File: src/rtl/magic_square_loader.sv
// Collects nine digits over valid/ready into a row-major 3x3 square and holds it
// until acknowledged, tracking repeated and out-of-range digits along the way.
module magic_square_loader #(
  parameter int W         = 4,
  parameter int MAX_DIGIT = 9
) (
  input  logic         clock,
  input  logic         reset,
  input  logic [W-1:0] num_in,
  input  logic         num_valid,
  output logic         num_ready,
  input  logic         clear,
  input  logic         square_ack,
  output logic [W-1:0] num1,
  output logic [W-1:0] num2,
  output logic [W-1:0] num3,
  output logic [W-1:0] num4,
  output logic [W-1:0] num5,
  output logic [W-1:0] num6,
  output logic [W-1:0] num7,
  output logic [W-1:0] num8,
  output logic [W-1:0] num9,
  output logic         square_valid,
  output logic [3:0]   count,
  output logic         dup_seen,
  output logic         bad_digit
);

  typedef enum logic {LOAD, FULL} state_t;

  state_t         state_reg, state_next;
  logic [W-1:0]   slot_reg  [9];
  logic [W-1:0]   slot_next [9];
  logic [3:0]     count_reg, count_next;
  logic [MAX_DIGIT:1] seen_reg, seen_next;
  logic           dup_reg, dup_next;
  logic           bad_reg, bad_next;
  logic           legal;

  assign legal = (num_in != '0) && (num_in <= W'(MAX_DIGIT));

  always_ff @(posedge clock) begin
    if (reset) begin
      state_reg <= LOAD;
      count_reg <= '0;
      seen_reg  <= '0;
      dup_reg   <= 1'b0;
      bad_reg   <= 1'b0;
      for (int i = 0; i < 9; i++) slot_reg[i] <= '0;
    end else begin
      state_reg <= state_next;
      count_reg <= count_next;
      seen_reg  <= seen_next;
      dup_reg   <= dup_next;
      bad_reg   <= bad_next;
      for (int i = 0; i < 9; i++) slot_reg[i] <= slot_next[i];
    end
  end

  always_comb begin
    state_next = state_reg;
    count_next = count_reg;
    seen_next  = seen_reg;
    dup_next   = dup_reg;
    bad_next   = bad_reg;
    for (int i = 0; i < 9; i++) slot_next[i] = slot_reg[i];

    // clear and release both return the loader to its empty state
    if (clear || (state_reg == FULL && square_ack)) begin
      state_next = LOAD;
      count_next = '0;
      seen_next  = '0;
      dup_next   = 1'b0;
      bad_next   = 1'b0;
      for (int i = 0; i < 9; i++) slot_next[i] = '0;
    end else if (state_reg == LOAD && num_valid) begin
      for (int i = 0; i < 9; i++) begin
        if (count_reg == 4'(i)) slot_next[i] = num_in;
      end
      count_next = 4'(count_reg + 4'd1);
      if (legal) begin
        for (int d = 1; d <= MAX_DIGIT; d++) begin
          if (num_in == W'(d)) begin
            if (seen_reg[d]) dup_next = 1'b1;
            seen_next[d] = 1'b1;
          end
        end
      end else begin
        bad_next = 1'b1;
      end
      if (count_reg == 4'd8) state_next = FULL;
    end
  end

  assign num_ready    = (state_reg == LOAD);
  assign square_valid = (state_reg == FULL);
  assign count        = count_reg;
  assign dup_seen     = dup_reg;
  assign bad_digit    = bad_reg;

  assign num1 = slot_reg[0];
  assign num2 = slot_reg[1];
  assign num3 = slot_reg[2];
  assign num4 = slot_reg[3];
  assign num5 = slot_reg[4];
  assign num6 = slot_reg[5];
  assign num7 = slot_reg[6];
  assign num8 = slot_reg[7];
  assign num9 = slot_reg[8];

endmodule
File: config.mk
export PLATFORM = ihp-sg13g2
export DESIGN_NAME = magic_square_loader
export DESIGN_NICKNAME = d
export VERILOG_FILES = /design/src/rtl/magic_square_loader.sv
export SDC_FILE = /design/constraint.sdc
export NUM_CORES = 1
export LEC_CHECK = 0
export CORE_MARGIN = 20
export CORE_UTILIZATION = 45
export DETAILED_ROUTE_END_ITERATION = 7
export DONT_BUFFER_PORTS = 1
export GPL_TIMING_DRIVEN = 1
export HOLD_SLACK_MARGIN = 0.05
export PLACE_DENSITY = 0.64
export SLEW_MARGIN = 25
export SYNTH_ARGS = -nofsm -noshare
export SYNTH_HDL_FRONTEND = slang
export SYNTH_SLANG_ARGS = --single-unit
File: constraint.sdc
create_clock -name clock -period 1.6 [get_ports clock]
set_clock_uncertainty 0.1 [all_clocks]
set_input_delay 0.08 -clock clock [delete_from_list [all_inputs] [get_ports clock]]
set_output_delay 0.08 -clock clock [all_outputs]
set_load 0.1 [all_outputs]
==> results.md, run 1 <==
- Status: complete, no violations
- # clock sinks: 52
- Die area: around 0.019 mm2
- Hold Crit Class: in -> reg
- Dominant cells by area after synthesis: dfrbpq_1, a21oi_1, nand2_1
- Worst setup SP type: input port
- Fillers: between 500 and 600
- Routed length on Metal2: approximately 4800 um
- Fin nets: around 380
- Leakage power total: 258 nW
- All-Layer GR Usage: 6.40%
- Port Buffers: 0
- Initial antenna violation count: 0
- Max_cap viols: 0
- Routability cong.: about 0.5
- Via count: 1,989
- Max-fanout violation count: 0
- Final hold slack: 0.0829 ns
- Root Driver: buf_4
- Metal4 WL: 307 um
- Pre-CTS setup slack: 0.355 ns
- PD cells: around 440 mW/mm2
- Crit-path slowest cell: dlygate4sd3_1
- N_taps: 0
- Core area: roughly 0.0093 mm2
- Worst Max-Slew Pin Slew: 0.452 ns
- Area occupied by multi-input gates: about 0.0017 mm2
- Sequential share of the synthesized area: 57.8%
- Metal3 WL: 3850 um
- TritonRoute pass-1 iters: 4
- Critical path endpoint category: flip-flop
- Share of layout cells above drive strength 1: 6.45%
- Clock Latency Late Sink: ~0.23 ns
- Pin count of the biggest net entering global routing: 17
- Yosys top cell by area: dfrbpq_1
- CP max stage delay: about 0.36 ns
- Maximum clock rate: between 600 and 700 MHz
- Core Util, Final: approximately three fifths
- Relative slew slack: between 80% and 90%
- Final Max Tran Viols: 0
- Vias/cell: around 5.3
- Critical Path RT: 1.60 ns
- Synth Flop Type: dfrbpq_1
- Clk slew on worst S/H paths: approximately 0.05 ns
- CP max FO: 8
- Clock Tree Buf Depth: 2
- WP buf/inv: 3
- Final Setup Violations: 0
- Iter 0 DRT Violations: about 110
- Crit-path most repeated cell: buf_1
- WL per Instance: ~24 um
- Layout area overhead: 23.2%
- IO Count: between 50 and 60
- Final WS setup: 0.0839 ns
- Critical-path cell list: dlygate4sd3_1 -> buf_1 -> buf_1 -> nor2_1 -> mux2_1 -> or3_2 -> o21ai_1
- Number of distinct library cells after synthesis: 27
- # DRC: 0
- Mapped cell area: around 0.0044 mm2
- Total grt overflow: 0
- Final count of hold timing violations: 0
- Register area: 0.00255 mm2
- Setup CP Type: in -> reg
- Arr. time, crit path: around 1.5 ns
- RSZ-0062 raised after global routing: no
- Cells after Synth: about 250
- CP top delay family: buffers and inverters
- CTS tree: done
- Final Critical Period: roughly 1.5 ns
- Die Wd: approximately 140 um
- Share of the synthesized area in the top cell type: between 50% and 60%
- Diode count: 0
- Total CTS buffers: 9
- Wirelength, routed: between 8000 and 9000 um
- Post-CTS Setup Inserts: 0
- H-tree Lvls: 3
- Number of global-route vias before repair: roughly 2,100
- Initial cell density of the core: between 40% and 50%
- FP Rows: 25
- Vert. Die Dim: about 140 um
- First-pass GRT wire length: 13,800 um
- ANT nets after route: 0
- Yosys reg bits: 52
- Final worst-path cycle share: between 90 and 100%
- Detail Placement HPWL: 6260 um
- Synthesized area per cell: around 18 um2
- Setup TNS: 0 ns
- Max reg flops: 36
- Max IR drop VDD: roughly 3.9 mV
- Synth warn: 2
==> power breakdown <==
part	switching (W)	internal [W]
Clock	0.000282	0.000215
Combinational	0.0000941	0.0000392
Sequential	0.00000352	0.00176
Total	0.000379	0.00202
==> through the flow <==
step           total power, W  instances  instance area [um2]
2_1_floorplan         0.00188        302                 4780
3_3_place_gp          0.00189        343                 5080
3_5_place_dp          0.00189        343                 5080
4_1_cts               0.00241        364                 5360
5_1_grt               0.00247        372                 5430
6_report              0.00239        372                 5430
==> cell usage in the layout (no fill, tap or decap), types with 2 or more instances in the layout <==
cell / count
mux2_1: 12
dfrbpq_1: 52
nor3_1: 3
nand3_1: 10
and2_1: 5
o21ai_1: 3
a21oi_1: 36
nand2_1: 30
nor2_1: 16
or2_1: 2
nor2b_1: 14
nand2_2: 2
dlygate4sd3_1: 8
inv_1: 11
nand3b_1: 2
nand2b_1: 20
tiehi: 52
a21oi_2: 4
nand4_1: 4
buf_4: 9
nor2b_2: 3
buf_1: 64
xor2_1: 2
==> tightest hold or removal path, delay by kind of cell <==
family             cells  cell delay (ns)
and+or+nand+nor        2             0.15
AOI/OAI and AO/OA      2             0.14
==> area by class of cell <==
cell class,count,area share [%]
repair buffers,73,11.1
flip-flops and latches,52,46.9
clock buffers,9,2.41
multi-input cells,174,31.4
inverters,8,0.835
clock inverters,4,0.401
tie cells,52,6.95
==> synthesized netlist by cell type (2+ instances only) <==
| cell | instances |
|---|---|
| dfrbpq_1 | 52 |
| a21oi_1 | 36 |
| nand2_1 | 30 |
| nand2b_1 | 20 |
| buf_1 | 16 |
| nor2_1 | 16 |
| nor2b_1 | 14 |
| mux2_1 | 12 |
| nand3_1 | 10 |
| inv_1 | 8 |
| and2_1 | 5 |
| a21oi_2 | 4 |
| nand4_1 | 4 |
| nor2b_2 | 3 |
| nor3_1 | 3 |
| o21ai_1 | 3 |
| nand2_2 | 2 |
| nand3b_1 | 2 |
| or2_1 | 2 |
| xor2_1 | 2 |
==> metal layers <==
metal	track usage, %	share of wire (%)
Metal3	9.56	43
Metal2	16.9	54
Metal4	0.0962	3.4
Metal5	0	0
==> kinds of logic after synthesis <==
group / share of synthesized area, %
buf+inv: 3.62
xor+xnor: 0.988
flops: 57.8
mux: 4.94
other cells: 0.165
compound gates: 9.59
simple gates: 22.9
==> final timing paths <==
kind                                       end                       from  cells past startpoint  slack, ns
setup / recovery         dup_seen$_SDFFE_PP0P_                  num_in[1]                      7       0.08
hold / removal           dup_seen$_SDFFE_PP0P_                  num_in[1]                      4       0.08
setup reg to reg  slot_reg[0][28]$_SDFFE_PP0P_  square_valid$_SDFFE_PP0P_                      6       0.33
hold reg to reg       seen_reg[2]$_SDFFE_PP0P_   seen_reg[2]$_SDFFE_PP0P_                      2       0.18
==> what timing repair did <==
action / CTS / global route
setup endpoints to repair: 0 / 4
gates resized for setup: 0 / 2
hold buffers: 8 / 0
endpoints found under the hold margin: 48 / 0
Note: power is estimated with default switching activity, not from simulation.
==> run 2: changes to the inputs <==
ABC_AREA = 1   (was unset)
==> results.md, run 2 <==
- Status: complete, no violations
- Post-synthesis mux area share: 0% (-4.9 points)
- Clock Tree Buf Depth: 2 (unchanged)
- First-pass GRT wire length: 13,000 um (-6.1%)
- Max IR drop VDD: 3.23 mV (-16%)
- Clock Latency Late Sink: 0.23 ns (about the same)
- Wirelength, routed: 8500 um (-5.2%)
- FP Rows: 25 (unchanged)
- Core Util, Final: 58.0% (-0.45 points)
- CP max FO: 8 (unchanged)
- H-tree Lvls: 3 (unchanged)
- Synthesized area per cell: 15.9 um2 (-9.5%)
- Max-fanout violation count: 0 (unchanged)
- Setup TNS: 0 ns (unchanged)
- Layout area overhead: 22.9%
- Crit-path slowest cell: dlygate4sd3_1
- Simple-gate portion of the synthesized area: 13.1% (-9.8 points)
- PD cells: 446 mW/mm2 (+1.3%)
- Detail Placement HPWL: 6130 um (-2.1%)
- Critical Path RT: 1.61 ns (about the same)
- N_taps: 0 (unchanged)
- Setup CP Type: in -> reg
- Worst Max-Slew Pin Slew: 0.466 ns (+0.0143 ns)
- RSZ-0062 raised after global routing: no
- ANT nets after route: 0 (unchanged)
- Iter 0 DRT Violations: 77 (-29%)
- Dominant cells by area after synthesis: dfrbpq_1, a21oi_1, o21ai_1
- WL per Instance: 21.2 um (-12%)
- CP max stage delay: 0.44 ns (+0.08 ns)
- Maximum clock rate: 648 MHz (-1.7%)
- Number of global-route vias before repair: 2,062 (-0.53%)
- Port Buffers: 0 (unchanged)
- Number of distinct library cells after synthesis: 22 (-19%)
- Pin count of the biggest net entering global routing: 14 (-3)
- Core area: 0.00930 mm2 (unchanged)
- Total CTS buffers: 9 (unchanged)
- Total grt overflow: 0 (unchanged)
- Synth warn: 2 (unchanged)
- Hold Path Stages: 4 (unchanged)
- Final Max Tran Viols: 0 (unchanged)
- Max reg flops: 36 (unchanged)
- Tot Pwr: 0.00241 W (+0.48%)
- All-Layer GR Usage: 6.04% (-0.36 points)
- Complex-gate fraction of the synthesized area: 18.0% (+8.4 points)
- Diode count: 0 (unchanged)
- Metal3 WL: 3840 um (-0.21%)
- Cells after Synth: 276 (+10%)
- Final Critical Period: 1.54 ns (+0.0261 ns)
- Via count: 2,057 (+3.4%)
- # DRC: 0 (unchanged)
- Critical-path cell list: dlygate4sd3_1 -> buf_2 -> inv_1 -> nand3_1 -> inv_1 -> nand3_1 -> dlygate4sd3_1 -> a21oi_1
- Mapped cell area: 0.00438 mm2 (-0.54%)
- Arr. time, crit path: 1.55 ns (+0.03 ns)
- Yosys reg bits: 52 (unchanged)
- Critical path endpoint category: flip-flop
- Most frequent cells in the layout: buf_1, inv_1, dfrbpq_1, tiehi, a21oi_1
- Initial antenna violation count: 0 (unchanged)
- Worst setup SP type: input port
- Routed length on Metal2: 4440 um (-7.7%)
- Die Wd: 139 um (-0.19%)
- Routability cong.: 0.527 (+5.2%)
- TritonRoute pass-1 iters: 4 (unchanged)
- Commonest non-fill, non-tap cell in the layout: buf_1
- Initial cell density of the core: 47.1% (-0.25 points)
- Yosys top cell by area: dfrbpq_1
- Largest family of logic cells by synthesized area: compound AO/OA/AOI/OAI gates
- Clk slew on worst S/H paths: 0.05 ns (about the same)
- Xor/xnor share of the synthesized area: 0.331% (-0.66 points)
- Final worst-path cycle share: 96.4% (+1.6 points)
- Relative slew slack: 81.4% (-0.57 points)
- Share of layout cells above drive strength 1: 5.74% (-0.72 points)
- CP top delay family: buffers and inverters
- Vias/cell: 5.13 (-4.1%)
- R2R depth: 7 (+1)
- Sequential share of the synthesized area: 58.1% (+0.31 points)
- IO Count: 53 (unchanged)
- Final Setup Violations: 0 (unchanged)
- Fin nets: 408 (+7.7%)
- Share of the synthesized area in the top cell type: 58.1% (+0.31 points)
- Root Driver: buf_4
- WP buf/inv: 5 (+2)
- Vert. Die Dim: 139 um (-0.19%)
- Crit. path cell count: 8 (+1)
- Max_cap viols: 0 (unchanged)
- CTS tree: done
- Die area: 0.0192 mm2 (-0.38%)
- Synth Flop Type: dfrbpq_1
- Leakage power total: 256 nW (-0.88%)
- Metal4 WL: 218 um (-29%)
- Hold Crit Class: in -> reg
- Final count of hold timing violations: 0 (unchanged)
- # clock sinks: 52 (unchanged)
- Post-synth top cells: inv_1, dfrbpq_1, a21oi_1
- Count leader, synth: inv_1
==> run 2: cell families (layout without fill, tap and decap cells) <==
| logic type | after synthesis | in the layout |
|---|---|---|
| compound gates | 87 | 87 |
| flops | 52 | 52 |
| buf+inv | 70 | 144 |
| xor+xnor | 1 | 1 |
| other cells | 1 | 52 |
| simple gates | 65 | 65 |
==> run 2: cell type report <==
type,instances,area [um2]
clock buffers,9,131
clock inverters,4,21.8
fillers,555,3910
inverters,59,328
multi-input cells,153,1380
flip-flops and latches,52,2550
tie cells,52,377
repair buffers,72,606
==> run 2: final timing paths <==
check | end | slack [ns] | start
worst max-delay path | seen_reg[9]$_SDFFE_PP0P_ | 0.06 | num_in[2]
worst min-delay path | seen_reg[8]$_SDFFE_PP0P_ | 0.07 | clear
worst min register to register | slot_reg[0][5]$_SDFFE_PP0P_ | 0.18 | slot_reg[0][5]$_SDFFE_PP0P_
worst max register to register | slot_reg[0][18]$_SDFFE_PP0P_ | 0.13 | square_valid$_SDFFE_PP0P_
==> run 2: per-layer routing <==
layer | part of all wire (%) | vias to the layer above | track usage, %
Metal1 | - | 1123 | -
Metal3 | 45 | 32 | 9.47
Metal4 | 2.6 | 0 | 0
Metal2 | 52 | 902 | 15.4
Metal5 | 0 | - | 0
==> run 2: repair_timing <==
item	in CTS	in global routing
setup buffers	0	4
resized for setup	0	1
hold buffers	9	0
setup endpoints to repair	0	3
hold endpoints to repair	49	0
==> run 2: through the flow <==
stage | instances | instance area [um2] | hold slack (ns) | setup slack (ns)
after detailed placement | 368 | 5010 | 0.119 | 0.292
final | 401 | 5390 | 0.0708 | 0.0578
after global placement | 368 | 5010 | 0.112 | 0.382
after global routing | 401 | 5390 | 0.0878 | 0.0119
after CTS | 390 | 5310 | 0.0737 | 0.0991
after floorplan | 327 | 4750 | 0.103 | 0.132
==> run 2: power by group <==
group          switching (W)  internal, W  total (W)
Combinational       0.000112    0.0000339   0.000146
Sequential        0.00000362      0.00176    0.00177
Clock               0.000278     0.000215   0.000493
==> run 2: tightest hold or removal path, delay by kind of cell <==
kind                   cells  cell delay [ns]
and+or+nand+nor            1             0.06
AOI/OAI and AO/OA          1             0.05
buffers and inverters      2             0.18
==> run 3: changes to the inputs <==
ABC_AREA = unset   (was 1)
clock period = 1.75 ns   (was 1.6 ns; I/O delays follow)
==> results.md, run 3 (same netlist as run 1, synthesis figures left out) <==
- Iter 0 DRT Violations: 101 (+31%)
- Routed length on Metal2: 4790 um (+7.9%)
- CP max FO: 8 (unchanged)
- Commonest non-fill, non-tap cell in the layout: buf_1
- Post-CTS Setup Inserts: 0 (unchanged)
- Clock Latency Late Sink: 0.23 ns (about the same)
- # clock sinks: 52 (unchanged)
- R2R Setup Slk: 0.34 ns (+0.21 ns)
- Root Driver: buf_4
- Metal4 WL: 42 um (-81%)
- Status: complete, no violations
- Final count of hold timing violations: 0 (unchanged)
- Reg2reg start: count[1]$_SDFFE_PP0P_
- Most frequent cells in the layout: buf_1, dfrbpq_1, tiehi
- Vert. Die Dim: 139 um (+0.19%)
- Layout area overhead: 20.7%
- Crit-path slowest cell: dlygate4sd3_1
- Hold Crit Class: in -> reg
- Max reg flops: 36 (unchanged)
- Via count: 1,869 (-9.1%)
- CTS tree: done
- Relative slew slack: 79.7% (-1.7 points)
- Final Max Tran Viols: 0 (unchanged)
- N_taps: 0 (unchanged)
- Total grt overflow: 0 (unchanged)
- Number of global-route vias before repair: 1,946 (-5.6%)
- Critical-path cell list: dlygate4sd3_1 -> nor2_1 -> dlygate4sd3_1 -> o21ai_1 -> buf_1 -> buf_1 -> a21oi_1
- Pin count of the biggest net entering global routing: 17 (+3)
- Maximum clock rate: about 650 MHz
- Arr. time, crit path: 1.54 ns (about the same)
- Critical Path RT: 1.75 ns (+0.14 ns)
- Vias/cell: 5.19 (+1.2%)
- Pre-CTS setup slack: 0.341 ns (+0.0480 ns)
- Final Critical Period: 1.54 ns
- WL per Instance: 23.5 um (+11%)
- Die Wd: 139 um (+0.19%)
- # DRC: 0 (unchanged)
- TritonRoute pass-1 iters: 4 (unchanged)
- Max_cap viols: 0 (unchanged)
- Core area: 0.00930 mm2 (unchanged)
- P_int: 0.00184 W (-8.6%)
- Critical path endpoint category: flip-flop
- CP max stage delay: 0.37 ns (-0.07 ns)
- Final WS setup: 0.211 ns (+0.153 ns)
- IO Count: 53 (unchanged)
- Total CTS buffers: 9 (unchanged)
- Wirelength, routed: 8460 um (-0.47%)
- Hold Path Stages: 4 (unchanged)
- Final Setup Violations: 0 (unchanged)
- Gates resized, CTS repair: 0 (unchanged)
- Initial cell density of the core: 47.4% (+0.25 points)
- Setup CP Type: in -> reg
- Hold worst-path end: dup_seen$_SDFFE_PP0P_
- HP Start: num_in[1]
- First-pass GRT wire length: 13,100 um (+0.50%)
- Routability cong.: 0.507 (-3.9%)
- Max IR drop VDD: 4.48 mV (+39%)
- Port Buffers: 0 (unchanged)
- Worst flop-to-flop path endpoint: slot_reg[0][35]$_SDFFE_PP0P_
- Final worst-path cycle share: between 80 and 90%
- Worst Max-Slew Pin Slew: 0.508 ns (+0.0418 ns)
- Worst setup SP type: input port
- Inst Count DP: 332 (-9.8%)
- RSZ-0062 raised after global routing: no
- Leakage power total: 267 nW (+4.5%)
- Metal3 WL: 3630 um (-5.5%)
- Clk network pwr share: 20.5% (about the same)
- All-Layer GR Usage: 6.08% (+0.041 points)
- Placed Area: 0.00500 mm2 (-0.25%)
- FP Rows: 25 (unchanged)
- R2R depth: 4 (-3)
- Setup TNS: 0 ns (unchanged)
- Share of layout cells above drive strength 1: 5.83% (+0.098 points)
- Diode count: 0 (unchanged)
- Sequential fraction of design power: 74.8% (+1.4 points)
- Initial antenna violation count: 0 (unchanged)
- Die area: 0.0193 mm2 (+0.38%)
- PD cells: 409 mW/mm2 (-8.4%)
- Max-fanout violation count: 0 (unchanged)
- Clock Tree Buf Depth: 2 (unchanged)
- Detail Placement HPWL: 6110 um (-0.24%)
- ANT nets after route: 0 (unchanged)
- Fillers: 508 (-8.5%)
- Hold buffer count at CTS: 7 (-2)
- Fin nets: 367 (-10%)
- Combinational Power Share: 4.7% (-1.4 points)
- Fin cells: 360 (-10%)
- H-tree Lvls: 3 (unchanged)
- Clk slew on worst S/H paths: 0.05 ns (about the same)
- Final hold slack: 0.0715 ns (+0.000641 ns)
- Sw frac: 15.5% (-0.87 points)
- Cell area after layout: 0.00532 mm2 (-1.3%)
- Switching power: 0.000337 W (-14%)
[run 3: changes by cell type in the layout (fill, tap and decap cells not counted), sizes merged, moves of 11 or more]
cell    previous run  this run
mux2               0        12
inv               63        12
nor2b              4        17
nand2             21        32
o21ai             37         3
nand2b             1        21
[run 3: cell type report]
cell class,instances,area (um2),share of cell area (%)
Clock buffer,9,131,2.46
Clock inverter,4,21.8,0.409
Sequential cell,52,2550,47.9
Tie cell,52,377,7.09
Inverter,8,43.5,0.819
Timing Repair Buffer,61,506,9.52
Multi-Input combinational cell,174,1690,31.8
[run 3: power groups by stage]
stage | combinational [W] | clock (W) | sequential [W]
final | 0.000102 | 0.000447 | 0.00163
after global placement | 0.0000727 | 0 | 0.00165
after detailed placement | 0.0000728 | 0 | 0.00165
after global routing | 0.000114 | 0.000505 | 0.00162
after floorplan | 0.0000611 | 0 | 0.00166
after CTS | 0.0000961 | 0.000464 | 0.00163
[run 3: per-stage QoR]
step	power [W]	util, %
final	0.00218	57.2
after global routing	0.00224	57.2
after CTS	0.00219	56.6
after detailed placement	0.00172	53.7
after global placement	0.00172	53.7
after floorplan	0.00172	-
[run 3: worst max-delay path by stage]
| stage | from | endpoint | slack, ns | depth (start not counted) |
|---|---|---|---|---|
| after global routing | clear | slot_reg[0][19]$_SDFFE_PP0P_ | 0.12 | 7 |
| after detailed placement | count[1]$_SDFFE_PP0P_ | slot_reg[0][32]$_SDFFE_PP0P_ | 0.34 | 4 |
| after floorplan | square_valid$_SDFFE_PP0P_ | slot_reg[0][0]$_SDFFE_PP0P_ | 0.01 | 5 |
| after global placement | count[1]$_SDFFE_PP0P_ | slot_reg[0][35]$_SDFFE_PP0P_ | 0.38 | 4 |
| final | clear | slot_reg[0][19]$_SDFFE_PP0P_ | 0.21 | 7 |
| after CTS | clear | slot_reg[0][19]$_SDFFE_PP0P_ | 0.23 | 7 |
[run 3: worst max-delay path, delay by kind of cell]
kind / cells / cell delay (ns)
simple gates: 1 / 0.05
buf+inv: 4 / 1.12
compound gates: 2 / 0.27
[run 3: per-layer routing]
metal	track usage (%)	part of all wire, %	up-vias
Metal4	0	0.50	0
Metal2	15.8	57	824
Metal1	-	-	1033
Metal3	9.32	43	12
Metal5	0	0	-
